File: config.mk
export PLATFORM = asap7
export DESIGN_NAME = usb_tx_line_encoder
export DESIGN_NICKNAME = d
export VERILOG_FILES = /design/src/rtl/usb_tx_pkg.sv /design/src/rtl/usb_bit_timer.sv /design/src/rtl/usb_tx_line_encoder.sv
export SDC_FILE = /design/constraint.sdc
export NUM_CORES = 1
export LEC_CHECK = 0
export CORE_MARGIN = 0.5
export CORE_UTILIZATION = 40
export CORNER = WC
export DETAILED_ROUTE_END_ITERATION = 12
export DONT_BUFFER_PORTS = 1
export REMOVE_ABC_BUFFERS = 1
export SKIP_CTS_REPAIR_TIMING = 1
export SLEW_MARGIN = 20
export SYNTH_ARGS = -nofsm -noshare
export SYNTH_HDL_FRONTEND = slang
export SYNTH_SLANG_ARGS = --single-unit
File: constraint.sdc
# times in ps, capacitances in fF
create_clock -name clk -period 460 [get_ports clk]
set_clock_uncertainty 20 [all_clocks]
set_input_delay 92 -clock clk [delete_from_list [all_inputs] [get_ports clk]]
set_output_delay 92 -clock clk [all_outputs]
set_load 1 [all_outputs]
File: src/rtl/usb_tx_pkg.sv
// Shared types and line codes for the USB transmit line encoder.
// Build macro USB_TX_LOW_SPEED_EN selects low-speed J/K polarity.
package usb_tx_pkg;

  typedef enum logic [2:0] {
    IDLE,
    SHIFT,
    STUFF,
    EOP_SE0,
    EOP_J
  } tx_state_t;

  // Line codes are {dplus, dminus}
`ifdef USB_TX_LOW_SPEED_EN
  localparam logic [1:0] LINE_J   = 2'b01;
  localparam logic [1:0] LINE_K   = 2'b10;
`else
  localparam logic [1:0] LINE_J   = 2'b10;
  localparam logic [1:0] LINE_K   = 2'b01;
`endif
  localparam logic [1:0] LINE_SE0 = 2'b00;

  localparam logic [2:0] STUFF_LIMIT  = 3'd6;
  localparam logic [1:0] EOP_SE0_BITS = 2'd2;

  // NRZI level: 0 = J, 1 = K
  function automatic logic [1:0] line_code(input logic level);
    return level ? LINE_K : LINE_J;
  endfunction

endpackage

File: src/rtl/usb_bit_timer.sv
// Bit-time tick generator: one tick every CLKS_PER_BIT enabled clocks,
// with a synchronous restart that realigns the bit boundary.
module usb_bit_timer #(
  parameter int unsigned CLKS_PER_BIT = 1
) (
  input  logic clk,
  input  logic n_rst,
  input  logic enable,
  input  logic restart,
  output logic bit_tick
);

  localparam logic [7:0] LAST = 8'(CLKS_PER_BIT - 1);

  logic [7:0] count;

  assign bit_tick = enable && (count == LAST);

  always_ff @(posedge clk or negedge n_rst) begin
    if (!n_rst) begin
      count <= '0;
    end else if (restart) begin
      count <= '0;
    end else if (enable) begin
      count <= bit_tick ? '0 : count + 8'd1;
    end
  end

endmodule

File: src/rtl/usb_tx_line_encoder.sv
// USB transmit line encoder: double-buffered LSB-first serializer with bit
// stuffing, NRZI and EOP generation. Macro USB_TX_LOW_SPEED_EN swaps J/K.
module usb_tx_line_encoder #(
  parameter int unsigned CLKS_PER_BIT = 1
) (
  input  logic       clk,
  input  logic       n_rst,
  input  logic [7:0] tx_byte,
  input  logic       tx_load,
  input  logic       eop_req,
  output logic       tx_ready,
  output logic       tx_busy,
  output logic       tx_overrun,
  output logic       dplus,
  output logic       dminus
);
  import usb_tx_pkg::*;

  tx_state_t  state;
  logic       hold_valid;
  logic [7:0] hold_byte;
  logic [6:0] shreg;
  logic [3:0] shift_count;
  logic [2:0] ones_count;
  logic       eop_pending;
  logic       nrzi_level;
  logic [1:0] se0_count;
  logic       bit_tick;

  logic       load_ok, byte_avail, eop_any, stuff_due, byte_end, take_byte, idle_start;
  logic [7:0] byte_src;
  logic       ld_level, db_level;
  logic [2:0] ld_ones, db_ones;

  assign tx_ready = !hold_valid;
  assign tx_busy  = (state != IDLE);

  // A byte offered while the line is free bypasses the holding register so
  // its first bit is on the line the cycle after the load.
  always_comb begin
    load_ok    = tx_load && !hold_valid;
    byte_avail = hold_valid || load_ok;
    byte_src   = hold_valid ? hold_byte : tx_byte;
    eop_any    = eop_pending || eop_req;
    stuff_due  = (state == SHIFT) && (ones_count == STUFF_LIMIT);
    byte_end   = bit_tick && (((state == SHIFT) && !stuff_due) || (state == STUFF))
                 && (shift_count == 4'd8);
    take_byte  = byte_avail && ((state == IDLE) || byte_end);
    idle_start = (state == IDLE) && (byte_avail || eop_any);
    ld_level   = byte_src[0] ? nrzi_level : ~nrzi_level;
    ld_ones    = byte_src[0] ? ones_count + 3'd1 : '0;
    db_level   = shreg[0] ? nrzi_level : ~nrzi_level;
    db_ones    = shreg[0] ? ones_count + 3'd1 : '0;
  end

  usb_bit_timer #(.CLKS_PER_BIT(CLKS_PER_BIT)) u_bit_timer (
    .clk      (clk),
    .n_rst    (n_rst),
    .enable   (tx_busy),
    .restart  (idle_start),
    .bit_tick (bit_tick)
  );

  always_ff @(posedge clk or negedge n_rst) begin
    if (!n_rst) begin
      state            <= IDLE;
      hold_valid       <= 1'b0;
      hold_byte        <= '0;
      shreg            <= '0;
      shift_count      <= '0;
      ones_count       <= '0;
      eop_pending      <= 1'b0;
      nrzi_level       <= 1'b0;
      se0_count        <= '0;
      tx_overrun       <= 1'b0;
      {dplus, dminus}  <= LINE_J;
    end else begin
      tx_overrun <= tx_load && hold_valid;

      if (take_byte) begin
        hold_valid <= 1'b0;
      end else if (load_ok) begin
        hold_valid <= 1'b1;
        hold_byte  <= tx_byte;
      end

      if (eop_req) eop_pending <= 1'b1;

      case (state)
        IDLE: begin
          if (byte_avail) begin
            state           <= SHIFT;
            shreg           <= byte_src[7:1];
            shift_count     <= 4'd1;
            nrzi_level      <= ld_level;
            ones_count      <= ld_ones;
            {dplus, dminus} <= line_code(ld_level);
          end else if (eop_any) begin
            state           <= EOP_SE0;
            se0_count       <= '0;
            {dplus, dminus} <= LINE_SE0;
          end
        end

        SHIFT, STUFF: begin
          if (bit_tick) begin
            if (stuff_due) begin
              state           <= STUFF;
              nrzi_level      <= ~nrzi_level;
              ones_count      <= '0;
              {dplus, dminus} <= line_code(~nrzi_level);
            end else if (shift_count != 4'd8) begin
              state           <= SHIFT;
              shreg           <= {1'b0, shreg[6:1]};
              shift_count     <= shift_count + 4'd1;
              nrzi_level      <= db_level;
              ones_count      <= db_ones;
              {dplus, dminus} <= line_code(db_level);
            end else if (byte_avail) begin
              state           <= SHIFT;
              shreg           <= byte_src[7:1];
              shift_count     <= 4'd1;
              nrzi_level      <= ld_level;
              ones_count      <= ld_ones;
              {dplus, dminus} <= line_code(ld_level);
            end else if (eop_any) begin
              state           <= EOP_SE0;
              se0_count       <= '0;
              {dplus, dminus} <= LINE_SE0;
            end else begin
              state           <= IDLE;
              nrzi_level      <= 1'b0;
              ones_count      <= '0;
              {dplus, dminus} <= LINE_J;
            end
          end
        end

        EOP_SE0: begin
          if (bit_tick) begin
            if (se0_count == EOP_SE0_BITS - 2'd1) begin
              state           <= EOP_J;
              {dplus, dminus} <= LINE_J;
            end else begin
              se0_count <= se0_count + 2'd1;
            end
          end
        end

        EOP_J: begin
          if (bit_tick) begin
            state       <= IDLE;
            eop_pending <= 1'b0;
            nrzi_level  <= 1'b0;
            ones_count  <= '0;
          end
        end

        default: begin
          state           <= IDLE;
          {dplus, dminus} <= LINE_J;
        end
      endcase
    end
  end

endmodule
File: asap7_excerpts/config.mk
# Excerpt of asap7/config.mk
# A value set with ?= is a default, which the design's own settings replace.
export DONT_USE_CELLS          = *x1p*_ASAP7* *xp*_ASAP7*
export DONT_USE_CELLS          += SDF* ICG*
export IO_PLACER_H             ?= M4
export IO_PLACER_V             ?= M5
export PLACE_DENSITY ?= 0.60
export MIN_ROUTING_LAYER       ?= M2
export MIN_CLK_ROUTING_LAYER   ?= M4
export MAX_ROUTING_LAYER       ?= M7
File: asap7_excerpts/tech.lef
# Excerpt of asap7/lef/asap7_tech_1x_201209.lef
LAYER M1
  TYPE ROUTING ;
  DIRECTION VERTICAL ;
  PITCH 0.036 ;
  WIDTH 0.018 ;
END M1
LAYER M2
  TYPE ROUTING ;
  DIRECTION HORIZONTAL ;
  WIDTH 0.018 ;
  PITCH 0.045 0.036 ;
END M2
LAYER M3
  TYPE ROUTING ;
  DIRECTION VERTICAL ;
  PITCH 0.036 ;
  WIDTH 0.018 ;
END M3
LAYER M4
  TYPE ROUTING ;
  DIRECTION HORIZONTAL ;
  PITCH 0.048 ;
  WIDTH 0.024 ;
END M4
LAYER M5
  TYPE ROUTING ;
  DIRECTION VERTICAL ;
  PITCH 0.048 ;
  WIDTH 0.024 ;
END M5
LAYER M6
  TYPE ROUTING ;
  DIRECTION HORIZONTAL ;
  PITCH 0.064 ;
  WIDTH 0.032 ;
END M6
LAYER M7
  TYPE ROUTING ;
  DIRECTION VERTICAL ;
  PITCH 0.064 ;
  WIDTH 0.032 ;
  TYPE ROUTING ;
  DIRECTION VERTICAL ;
END M7
# Excerpt of asap7/lef/asap7sc7p5t_28_R_1x_220121a.lef
SITE asap7sc7p5t
  CLASS CORE ;
  SIZE 0.054 BY 0.270 ;
END asap7sc7p5t
File: asap7_excerpts/setRC.tcl
# Excerpt of asap7/setRC.tcl
# kohm/um and fF/um, for estimates until the routed wires are extracted.
set_layer_rc -layer M2 -resistance 4.62311E-02 -capacitance 1.84542E-01
set_layer_rc -layer M3 -resistance 3.63251E-02 -capacitance 1.53955E-01
set_layer_rc -layer M4 -resistance 2.03083E-02 -capacitance 1.89434E-01
set_layer_rc -layer M5 -resistance 1.93005E-02 -capacitance 1.71593E-01
set_layer_rc -layer M6 -resistance 1.18619E-02 -capacitance 1.76146E-01
set_layer_rc -layer M7 -resistance 1.25311E-02 -capacitance 1.47030E-01
set_wire_rc -signal -resistance 3.23151E-02 -capacitance 1.73323E-01
set_wire_rc -clock -resistance 5.13971E-02 -capacitance 1.44549E-01
File: asap7_excerpts/cells.lib
/* Excerpt of the cell library that the flow read, with its values unchanged. Cells: for some kinds
   of gate, the type with the most total area after synthesis (run 1). It also covers part of the
   worst setup path after synthesis (run 1). Some of that path's arcs have their delay table, in
   full. Where several tables fit an arc's edges, the slowest sets its delay; tables that set no
   delay on this path are left out. The other tables are samples, cut to their first index points.
   All files have the units and conditions of the first. Other cells, attributes and tables are
   omitted. */
/* asap7/lib/NLDM/asap7sc7p5t_AO_RVT_SS_nldm_211120.lib.gz */
library (asap7sc7p5t_AO_RVT_SS_nldm_211120) {
  delay_model : table_lookup;
  capacitive_load_unit (1,ff);
  leakage_power_unit : "1pW";
  time_unit : "1ps";
  voltage_unit : "1V";
  nom_temperature : 100;
  nom_voltage : 0.63;
  operating_conditions (PVT_0P63V_100C) {
    process : 1;
    temperature : 100;
    voltage : 0.63;
  }
  lu_table_template (delay_template_7x7_x1) {
    variable_1 : input_net_transition;
    variable_2 : total_output_net_capacitance;
  }
  cell (AO21x2_ASAP7_75t_R) {
    area : 0.10206;
    pin (Y) {
      direction : output;
      function : "(A1 * A2) + (B)";
      timing () {
        related_pin : "B";
        timing_sense : positive_unate;
        timing_type : combinational;
        when : "(!A1 * A2)";
        cell_rise (delay_template_7x7_x1) {
          index_1 ("5, 10, 20, 40, 80, 160, 320");
          index_2 ("1.44, 2.88, 5.76, 11.52, 23.04, 46.08, 92.16");
          values ( \
            "22.1918, 27.3728, 36.9322, 55.5655, 92.5565, 166.349, 313.865", \
            "24.0494, 29.1886, 38.7344, 57.4128, 94.4022, 168.219, 315.714", \
            "27.6767, 32.8423, 42.4477, 61.111, 98.126, 171.934, 319.459", \
            "34.3185, 39.5038, 49.1006, 67.7856, 104.816, 178.659, 326.168", \
            "43.6878, 49.0631, 58.7324, 77.4608, 114.496, 188.282, 335.818", \
            "56.7503, 62.4705, 72.2913, 90.956, 128.126, 201.948, 349.334", \
            "74.1093, 80.5104, 90.7741, 109.527, 146.493, 220.4, 368.491" \
          );
        }
      }
    }
    pin (A1) {
      direction : input;
      capacitance : 0.514953;
    }
    pin (A2) {
      direction : input;
      capacitance : 0.529686;
    }
    pin (B) {
      direction : input;
      capacitance : 0.530288;
    }
  }
}
/* asap7/lib/NLDM/asap7sc7p5t_INVBUF_RVT_SS_nldm_220122.lib.gz */
library (asap7sc7p5t_INVBUF_RVT_SS_nldm_211120) {
  cell (INVx1_ASAP7_75t_R) {
    area : 0.04374;
    leakage_power () {
      value : 707.158;
    }
    pin (Y) {
      direction : output;
      function : "!A";
    }
    pin (A) {
      direction : input;
      capacitance : 0.578766;
    }
  }
}
/* asap7/lib/NLDM/asap7sc7p5t_OA_RVT_SS_nldm_211120.lib.gz */
library (asap7sc7p5t_OA_RVT_SS_nldm_211120) {
  lu_table_template (delay_template_7x7_x1) {
    variable_1 : input_net_transition;
    variable_2 : total_output_net_capacitance;
  }
  cell (OA211x2_ASAP7_75t_R) {
    area : 0.11664;
    pin (Y) {
      direction : output;
      function : "(A1 * B * C) + (A2 * B * C)";
      timing () {
        related_pin : "A1";
        timing_sense : positive_unate;
        timing_type : combinational;
        cell_rise (delay_template_7x7_x1) {
          index_1 ("5, 10, 20, 40, 80, 160, 320");
          index_2 ("1.44, 2.88, 5.76, 11.52, 23.04, 46.08, 92.16");
          values ( \
            "37.8339, 44.3584, 55.2799, 74.8001, 112.159, 186.04, 333.436", \
            "39.2214, 45.7299, 56.6646, 76.1929, 113.531, 187.435, 334.832", \
            "42.1827, 48.7102, 59.6258, 79.1572, 116.501, 190.413, 337.813", \
            "48.538, 54.9962, 65.9056, 85.4219, 122.854, 196.77, 344.178", \
            "59.4174, 65.9883, 76.9229, 96.4618, 133.893, 207.805, 355.224", \
            "74.2894, 81.0469, 92.1645, 111.841, 149.518, 223.403, 370.828", \
            "94.1479, 101.523, 112.95, 132.903, 170.331, 244.55, 392.209" \
          );
        }
      }
    }
    pin (A1) {
      direction : input;
      capacitance : 0.452518;
    }
    pin (A2) {
      direction : input;
      capacitance : 0.481403;
    }
    pin (B) {
      direction : input;
      capacitance : 0.364942;
    }
    pin (C) {
      direction : input;
      capacitance : 0.375156;
    }
  }
  cell (OA21x2_ASAP7_75t_R) {
    area : 0.10206;
    leakage_power () {
      value : 2495.68;
    }
    pin (Y) {
      direction : output;
      function : "(A1 * B) + (A2 * B)";
    }
    pin (A1) {
      direction : input;
      capacitance : 0.513005;
    }
    pin (A2) {
      direction : input;
      capacitance : 0.542924;
    }
    pin (B) {
      direction : input;
      capacitance : 0.531608;
    }
  }
}
/* asap7/lib/NLDM/asap7sc7p5t_SEQ_RVT_SS_nldm_220123.lib */
library (asap7sc7p5t_SEQ_RVT_SS_nldm_220123) {
  power_lut_template (passive_power_template_7x1) {
    variable_1 : input_transition_time;
  }
  cell (DFFASRHQNx1_ASAP7_75t_R) {
    area : 0.37908;
    leakage_power () {
      value : 4004.39;
    }
    pin (QN) {
      direction : output;
      function : "IQN";
    }
    pin (CLK) {
      direction : input;
      capacitance : 0.433982;
      internal_power () {
        when : "(!D * !RESETN * !SETN * !QN)";
        rise_power (passive_power_template_7x1) {
          index_1 ("5, 10, 20");
          values ( \
            "0.212268, 0.210696, 0.208206" \
          );
        }
      }
    }
    pin (D) {
      direction : input;
      capacitance : 0.527811;
    }
    pin (RESETN) {
      direction : input;
      capacitance : 0.704025;
    }
    pin (SETN) {
      direction : input;
      capacitance : 1.02641;
    }
    ff (IQN,IQNN) {
      clear : "!SETN";
      clocked_on : "CLK";
      next_state : "!D";
      preset : "!RESETN";
    }
  }
}
/* asap7/lib/NLDM/asap7sc7p5t_SIMPLE_RVT_SS_nldm_211120.lib.gz */
library (asap7sc7p5t_SIMPLE_RVT_SS_nldm_211120) {
  lu_table_template (delay_template_7x7_x1) {
    variable_1 : input_net_transition;
    variable_2 : total_output_net_capacitance;
  }
  cell (AND2x2_ASAP7_75t_R) {
    area : 0.08748;
    leakage_power () {
      value : 2258.46;
    }
    pin (Y) {
      direction : output;
      function : "(A * B)";
    }
    pin (A) {
      direction : input;
      capacitance : 0.447496;
    }
    pin (B) {
      direction : input;
      capacitance : 0.490388;
    }
  }
  cell (AND4x1_ASAP7_75t_R) {
    area : 0.10206;
    pin (Y) {
      direction : output;
      function : "(A * B * C * D)";
      timing () {
        related_pin : "B";
        timing_sense : positive_unate;
        timing_type : combinational;
        cell_rise (delay_template_7x7_x1) {
          index_1 ("5, 10, 20, 40, 80, 160, 320");
          index_2 ("0.72, 1.44, 2.88, 5.76, 11.52, 23.04, 46.08");
          values ( \
            "41.2075, 47.7128, 58.716, 78.2764, 115.579, 189.352, 336.595", \
            "42.3584, 48.8892, 59.8913, 79.4636, 116.759, 190.543, 337.783", \
            "44.5637, 51.158, 62.1317, 81.7258, 119.025, 192.821, 340.045", \
            "49.3543, 55.7968, 66.75, 86.3224, 123.52, 197.304, 344.544", \
            "57.5649, 64.2542, 75.4826, 95.1994, 132.571, 206.376, 353.638", \
            "70.1957, 77.0123, 88.434, 108.48, 146.364, 220.27, 367.512", \
            "89.2526, 96.5832, 108.334, 128.777, 166.628, 241.102, 388.857" \
          );
        }
      }
    }
    pin (A) {
      direction : input;
      capacitance : 0.553061;
    }
    pin (B) {
      direction : input;
      capacitance : 0.510941;
    }
    pin (C) {
      direction : input;
      capacitance : 0.507309;
    }
    pin (D) {
      direction : input;
      capacitance : 0.526481;
    }
  }
  cell (NAND2x1_ASAP7_75t_R) {
    area : 0.08748;
    leakage_power () {
      value : 1019.9;
    }
    pin (Y) {
      direction : output;
      function : "(!A) + (!B)";
    }
    pin (A) {
      direction : input;
      capacitance : 0.924899;
    }
    pin (B) {
      direction : input;
      capacitance : 0.924444;
    }
  }
}
Cells and area after synthesis (run 1), for the excerpt's cell types
- instances and area (library cell ; number ; area of all instances (sq um)):
    DFFASRHQNx1 ; 41 ; 15.542
    NAND2x1 ; 29 ; 2.537
    OA21x2 ; 18 ; 1.837
    INVx1 ; 41 ; 1.793
    AND2x2 ; 20 ; 1.750
    OA211x2 ; 13 ; 1.516
    AO21x2 ; 6 ; 0.612
    AND4x1 ; 4 ; 0.408
    other types (30) ; 114 ; 13.005
    all cells ; 286 ; 39.002

Cell delays on the worst setup path before layout (run 1)
No wires, ideal clock.
- path kind: register to register
- launch clock arrival: 0.0 ps
- arcs (library cell ; timing arc ; transitions ; input slew (ps) ; load capacitance (fF) ; cell delay (ps)):
    DFFASRHQNx1 ; CLK->QN ; rise->fall ; 0.0 ; 1.12 ; 83.7
    BUFx6f ; A->Y ; fall->fall ; 40.5 ; 6.57 ; 40.0
    AND3x4 ; B->Y ; fall->fall ; 18.9 ; 2.17 ; 41.9
    BUFx12f ; A->Y ; fall->fall ; 17.4 ; 11.43 ; 31.6
    INVx8 ; A->Y ; fall->rise ; 17.9 ; 5.01 ; 13.4
    AND4x1 ; B->Y ; rise->rise ; 14.6 ; 1.12 ; 47.0
    BUFx6f ; A->Y ; rise->rise ; 29.8 ; 6.03 ; 33.4
    OA211x2 ; A1->Y ; rise->rise ; 20.9 ; 1.12 ; 41.0
    BUFx6f ; A->Y ; rise->rise ; 20.9 ; 5.19 ; 29.4
    OA21x2 ; B->Y ; rise->rise ; 18.7 ; 2.72 ; 40.0
    OA211x2 ; B->Y ; rise->rise ; 29.5 ; 0.53 ; 41.2
    AO21x2 ; B->Y ; rise->rise ; 17.0 ; 0.53 ; 23.3
- data arrival time: 465.8 ps
- data required time: 405.5 ps
- setup slack: -60.4 ps

==> summary.md, run 1 <==
| Metric | Value |
|---|---|
| Number of global-route vias before repair | `2,657` |
| Core area | `95.53 sq um` |
| Slew Limit Fails | `0` |
| Sink Count | `41` |
| Clock buffer depth | `2` |
| CTS tree | `built` |
| Initial core utilization | `0.4083` |
| Synth Instances | `286` |
| Post-synthesis average cell area | `0.1364 sq um` |
| Post-DP HPWL | `541.3 microns` |
| Most used DFF post-synth | `DFFASRHQNx1` |
| H-tree depth | `2` |
| WP buf/inv | `2` |
| Gp weighted congestion | `0.5639` |
| Port Buf Inserts | `0` |
| Minimum clock period | `499.9 ps` |
| Clk slew on worst S/H paths | `63 ps` |
| # rows | `36` |
| Placed Cells | `441` |
| Die area | `118.2 sq um` |
| Setup TNS | `-718.6 ps` |
| Cell family with most CP delay | `flip-flops` |
| Fraction of layout cells with a size suffix above 1 | `0.4137` |
| Synth Cell Area | `39.00 sq um` |
| Detailed Route WL | `753 microns` |
| Hold Vio Cnt, Final | `0` |
| Synth warnings | `1` |
| 1st-iter DRT viols | `76` |
| Commonest non-fill, non-tap cell in the layout | `BUFx2` |
| CP Data Arrival Time | `535 ps` |
| Non-Filler Instances | `466` |
| CP Launch Type | `register` |
| Max IR drop VDD | `4303 uV` |
| Async set-or-reset flop fraction in the synthesized netlist | `1.000` |
| Hold WC Path Type | `in -> async` |
| Drt wl/cell | `1.616 microns` |
| Post-synth cell types | `38` |
| Vias after detailed routing | `2,951` |
| Worst path max stage delay | `116 ps` |
| Final setup violation count | `25` |
| Crit Path Category | `reg -> reg` |
| Antenna cell count | `0` |
| Least-Margin Pin Slew | `99.96 ps` |
| #FFs+latches synth | `41` |
| Final Cycle Share | `1.087` |
| Grt ovf | `0` |
| Status | `complete, but fails checks` |
| DRC | `0` |
| RSZ-0062 raised after global routing | `true` |
| Failing checks | `negative setup slack` |
| First-pass GRT wire length | `1.202 mm` |
| Critical Path RT | `495 ps` |
| Slowest cell on crit path | `DFFASRHQNx1` |
| Placement Cell Area | `45.68 sq um` |
| Fmax achieved | `2.001 GHz` |
| I/O Pins | `17` |
| Antenna Violating Nets Remaining | `0` |
| Relative max-transition margin | `0.6876` |
| Post-route cell area | `48.39 sq um` |
| Root Driver | `BUFx2` |
| Max_cap viols | `0` |
| Worst Setup End Kind | `register` |
| Final setup margin | `-39.85 ps` |
| Vias per inst | `6.333` |
| Die Wd | `10.87 microns` |
| CP most frequent cell | `BUFx6f` |
| Cell Pwr Density | `13,350 nW/um^2` |
| Most frequent cells in the layout | `BUFx2, DFFASRHQNx1, TIEHIx1` |
| Die Y | `10.87 microns` |
| Largest net degree at the start of global routing | `42` |
| Drt pass-1 iters | `4` |
| GRT Util Overall | `0.07658` |
| Total CTS buffers | `5` |
| Skew-Pair Late Insertion Delay | `83 ps` |
| CP max FO | `8` |
| Sequential-to-total area share from yosys stat | `0.3985` |
| Worst-path cell chain | `BUFx6f -> XOR2x2 -> OA211x2 -> AND3x1 -> OR4x1 -> BUFx6f -> NAND2x1 -> OA21x2` |
| Nets | `405` |
| LEAKAGE | `469.7 nW` |
| Area Overhead vs Synth | `24.07%` |
==> cell usage after synthesis (all sizes together) (5+ instances only) <==
cell,number,share of area
AND2,20,0.045
AND3,13,0.032
AO21,22,0.052
AO221,7,0.026
AO32,5,0.015
AOI21,7,0.021
BUF,13,0.041
DFFASRHQN,41,0.40
INV,42,0.050
NAND2,29,0.065
NOR2,7,0.016
OA21,18,0.047
OA211,13,0.039
OAI21,6,0.018
OR2,7,0.016
OR3,9,0.020
==> registers in the layout (all words and copies together), names as in the netlist, 2 cells and up <==
name               flops
hold_byte              8
u_bit_timer.count      8
shreg                  7
shift_count            4
ones_count             3
state                  3
se0_count              2
==> power by group <==
part           switching [mW]  internal [mW]  leakage, nW
Combinational           0.203          0.237          359
Sequential             0.0239          0.131         96.9
Clock                  0.0283         0.0228         14.0
==> final timing paths <==
| path | startpoint | cells after the start | to | slack, ps |
|---|---|---|---|---|
| worst max register to register | state[1] | 8 | hold_byte[2] | -40 |
| min in group clk | tx_byte[4] | 2 | hold_byte[4] | 12 |
| worst min-delay path | n_rst | 2 | hold_byte[4] | 10 |
| worst min register to register | se0_count[1] | 1 | se0_count[1] | 61 |
| worst max-delay path | state[1] | 8 | hold_byte[2] | -40 |
| max in group asynchronous | n_rst | 2 | dplus | 343 |
==> logic make-up after synthesis <==
logic type | count (synthesis) | synth area share
simple gates | 95 | 0.2232
compound gates | 90 | 0.2707
buf+inv | 55 | 0.09084
flops | 41 | 0.3985
xor+xnor | 3 | 0.01234
fa+ha+maj | 1 | 0.003364
other cells | 1 | 0.001121
==> routing by layer <==
metal | global-route usage | wire length, microns | up-vias
M1 | - | - | 1154
M2 | 0.1820 | 314 | 1651
M3 | 0.1524 | 371 | 126
M4 | 0.01842 | 45 | 20
M5 | 0.02151 | 21 | 0
M6 | 0 | 0 | 0
M7 | 0 | 0 | -
==> area by class of cell <==
type	instances	area, sq um
repair buffers	73	5.934
clock inverters	1	0.1021
fillers	525	47.14
inverters	42	1.968
tie cells	41	1.793
flip-flops and latches	41	15.54
well taps	72	2.100
clock buffers	7	0.7436
multi-input cells	189	20.21
==> metrics by stage <==
step	hold WS, ps	utilization	total power [mW]	setup WS [ps]
finish	10.14	0.5066	0.6459	-39.85
global route	3.812	0.5066	0.6719	-47.05
CTS	-65.74	0.4870	0.6250	-39.34
detailed placement	36.53	0.4782	0.5732	-26.56
global placement	37.60	0.4782	0.5714	-27.37
floorplan	29.16	-	0.4737	-123.0
Power figures use the tool's default switching activity.
==> run 2, diff against run 1 <==
==> constraint.sdc (replaced) <==
# times in ps, capacitances in fF
create_clock -name clk -period 460 [get_ports clk]
set_clock_uncertainty 20 [all_clocks]
set_input_delay 46 -clock clk [delete_from_list [all_inputs] [get_ports clk]]
set_output_delay 46 -clock clk [all_outputs]
set_load 1 [all_outputs]
==> summary.md, run 2 (synthesis gave the netlist of run 1 again) <==
| Metric | Value |
|---|---|
| CP Launch Type | `register` |
| CP max FO | `8 (unchanged)` |
| Max_cap viols | `0 (unchanged)` |
| Fraction of layout cells with a size suffix above 1 | `0.4420 (+0.02832)` |
| Die area | `118.2 sq um (unchanged)` |
| Number of global-route vias before repair | `2,657 (unchanged)` |
| Antenna cell count | `0 (unchanged)` |
| Critical Path RT | `497 ps (+2 ps)` |
| Largest net degree at the start of global routing | `42 (unchanged)` |
| Tot Pwr | `649.1 uW (+0.49%)` |
| DRC | `0 (unchanged)` |
| Antenna Violating Nets Remaining | `0 (unchanged)` |
| Core area | `95.53 sq um (unchanged)` |
| LEAKAGE | `490.4 nW (+4.4%)` |
| Nets | `425 (+4.9%)` |
| # rows | `36 (unchanged)` |
| Worst Setup End Kind | `register` |
| CP Data Arrival Time | `538 ps (+2 ps)` |
| Vias after detailed routing | `3,078 (+4.3%)` |
| Fill cells | `517 (-1.5%)` |
| Failing checks | `negative setup slack` |
| Vias per inst | `6.333 (about the same)` |
| Largest registers | `hold_byte: 8 flops, u_bit_timer.count: 8 flops, shreg: 7 flops` |
| Least-Margin Pin Slew | `102.8 ps (+2.821 ps)` |
| Placed Cells | `441 (unchanged)` |
| Most frequent cells in the layout | `BUFx2, DFFASRHQNx1, TIEHIx1` |
| Detailed Route WL | `770 microns (+2.3%)` |
| WP buf/inv | `2 (unchanged)` |
| Crit Path Category | `reg -> reg` |
| Post-DP HPWL | `541.3 microns (unchanged)` |
| CP most frequent cell | `BUFx6f` |
| Initial core utilization | `0.4083 (unchanged)` |
| RSZ-0062 raised after global routing | `true` |
| I/O Pins | `17 (unchanged)` |
| Relative max-transition margin | `0.6788 (-0.008815)` |
| Max IR drop VDD | `4313 uV (+0.23%)` |
| CTS tree | `built` |
| Fmax achieved | `1.999 GHz (about the same)` |
| Cell Pwr Density | `13,000 nW/um^2 (-2.6%)` |
| Die Wd | `10.87 microns (unchanged)` |
| Minimum clock period | `500.2 ps (+0.3646 ps)` |
| Hold WC Path Type | `in -> reg` |
| Total CTS buffers | `5 (unchanged)` |
| Drt pass-1 iters | `2 (-2)` |
| Final setup violation count | `24 (-4.0%)` |
| Port Buf Inserts | `0 (unchanged)` |
| Skew-Pair Late Insertion Delay | `83 ps (about the same)` |
| Grt ovf | `0 (unchanged)` |
| Non-Filler Instances | `486 (+4.3%)` |
| Worst-path cell chain | `BUFx6f -> XOR2x2 -> OA211x2 -> AND3x1 -> OR4x1 -> BUFx6f -> NAND2x1 -> OA21x2` |
| Clock buffer depth | `2 (unchanged)` |
| Hold Vio Cnt, Final | `0 (unchanged)` |
| Final Cycle Share | `1.087 (about the same)` |
| Clk slew on worst S/H paths | `62 ps (about the same)` |
| Cell family with most CP delay | `flip-flops` |
| Gp weighted congestion | `0.5639 (unchanged)` |
| Die Y | `10.87 microns (unchanged)` |
| Worst path max stage delay | `116 ps (about the same)` |
| Root Driver | `BUFx2` |
| Drt wl/cell | `1.584 microns (-2.0%)` |
| Area Overhead vs Synth | `28.00%` |
| 1st-iter DRT viols | `83 (+9.2%)` |
| Status | `complete, but fails checks` |
| Slowest cell on crit path | `DFFASRHQNx1` |
| Slew Limit Fails | `0 (unchanged)` |
| Sink Count | `41 (unchanged)` |
| First-pass GRT wire length | `1.202 mm (unchanged)` |
| GRT Util Overall | `0.07658 (unchanged)` |
| Commonest non-fill, non-tap cell in the layout | `BUFx2` |
| H-tree depth | `2 (unchanged)` |
| Final setup margin | `-40.22 ps (-0.3646 ps)` |
| Setup slack after placement | `-26.56 ps (unchanged)` |
==> run 2: layout make-up <==
type | count | area, sq um | share of cell area
multi-input cells | 189 | 20.21 | 0.4048
flip-flops and latches | 41 | 15.54 | 0.3113
repair buffers | 93 | 7.465 | 0.1495
well taps | 72 | 2.100 | 0.04206
inverters | 42 | 1.968 | 0.03943
tie cells | 41 | 1.793 | 0.03592
clock buffers | 7 | 0.7436 | 0.01489
clock inverters | 1 | 0.1021 | 0.002044
==> run 2: tightest hold or removal path: stages <==
cell     delay [ps]
BUFx2            23
INVx1            14
NAND2x1          26
OA21x2           33
==> run 2: power breakdown <==
group | internal (mW) | leakage, nW | switching, mW | total (mW)
logic | 0.239 | 379 | 0.203 | 0.443
registers | 0.131 | 96.9 | 0.0241 | 0.155
clock network | 0.0228 | 14.0 | 0.0285 | 0.0514
==> run 2: through the flow <==
stage / util / cell area, sq um / TNS [ps] / hold slack (ps)
after floorplan: - / 39.15 / -2426 / -16.84
after global placement: 0.4782 / 45.68 / -587.4 / -8.402
after detailed placement: 0.4782 / 45.68 / -591.6 / -9.468
after CTS: 0.4870 / 46.52 / -895.0 / -111.7
after global routing: 0.5226 / 49.92 / -996.8 / 6.015
final: 0.5226 / 49.92 / -734.5 / 5.389
==> run 2: worst paths after layout <==
path                                end  slack [ps]  depth (start not counted)    startpoint
max                        hold_byte[2]         -40                          8      state[1]
min reg2reg                se0_count[1]          60                          1  se0_count[1]
min                         eop_pending           5                          4       eop_req
max reg2reg                hold_byte[2]         -40                          8      state[1]
max in group asynchronous         dplus         339                          4         n_rst
min in group asynchronous      shreg[6]           7                          4         n_rst
==> run 2: per-layer routing <==
layer / track usage / up-vias / wire [microns]
M1: - / 1194 / -
M2: 0.1820 / 1732 / 318
M3: 0.1524 / 131 / 385
M4: 0.01842 / 21 / 47
M5: 0.02151 / 0 / 19
M6: 0 / 0 / 0
M7: 0 / - / 0
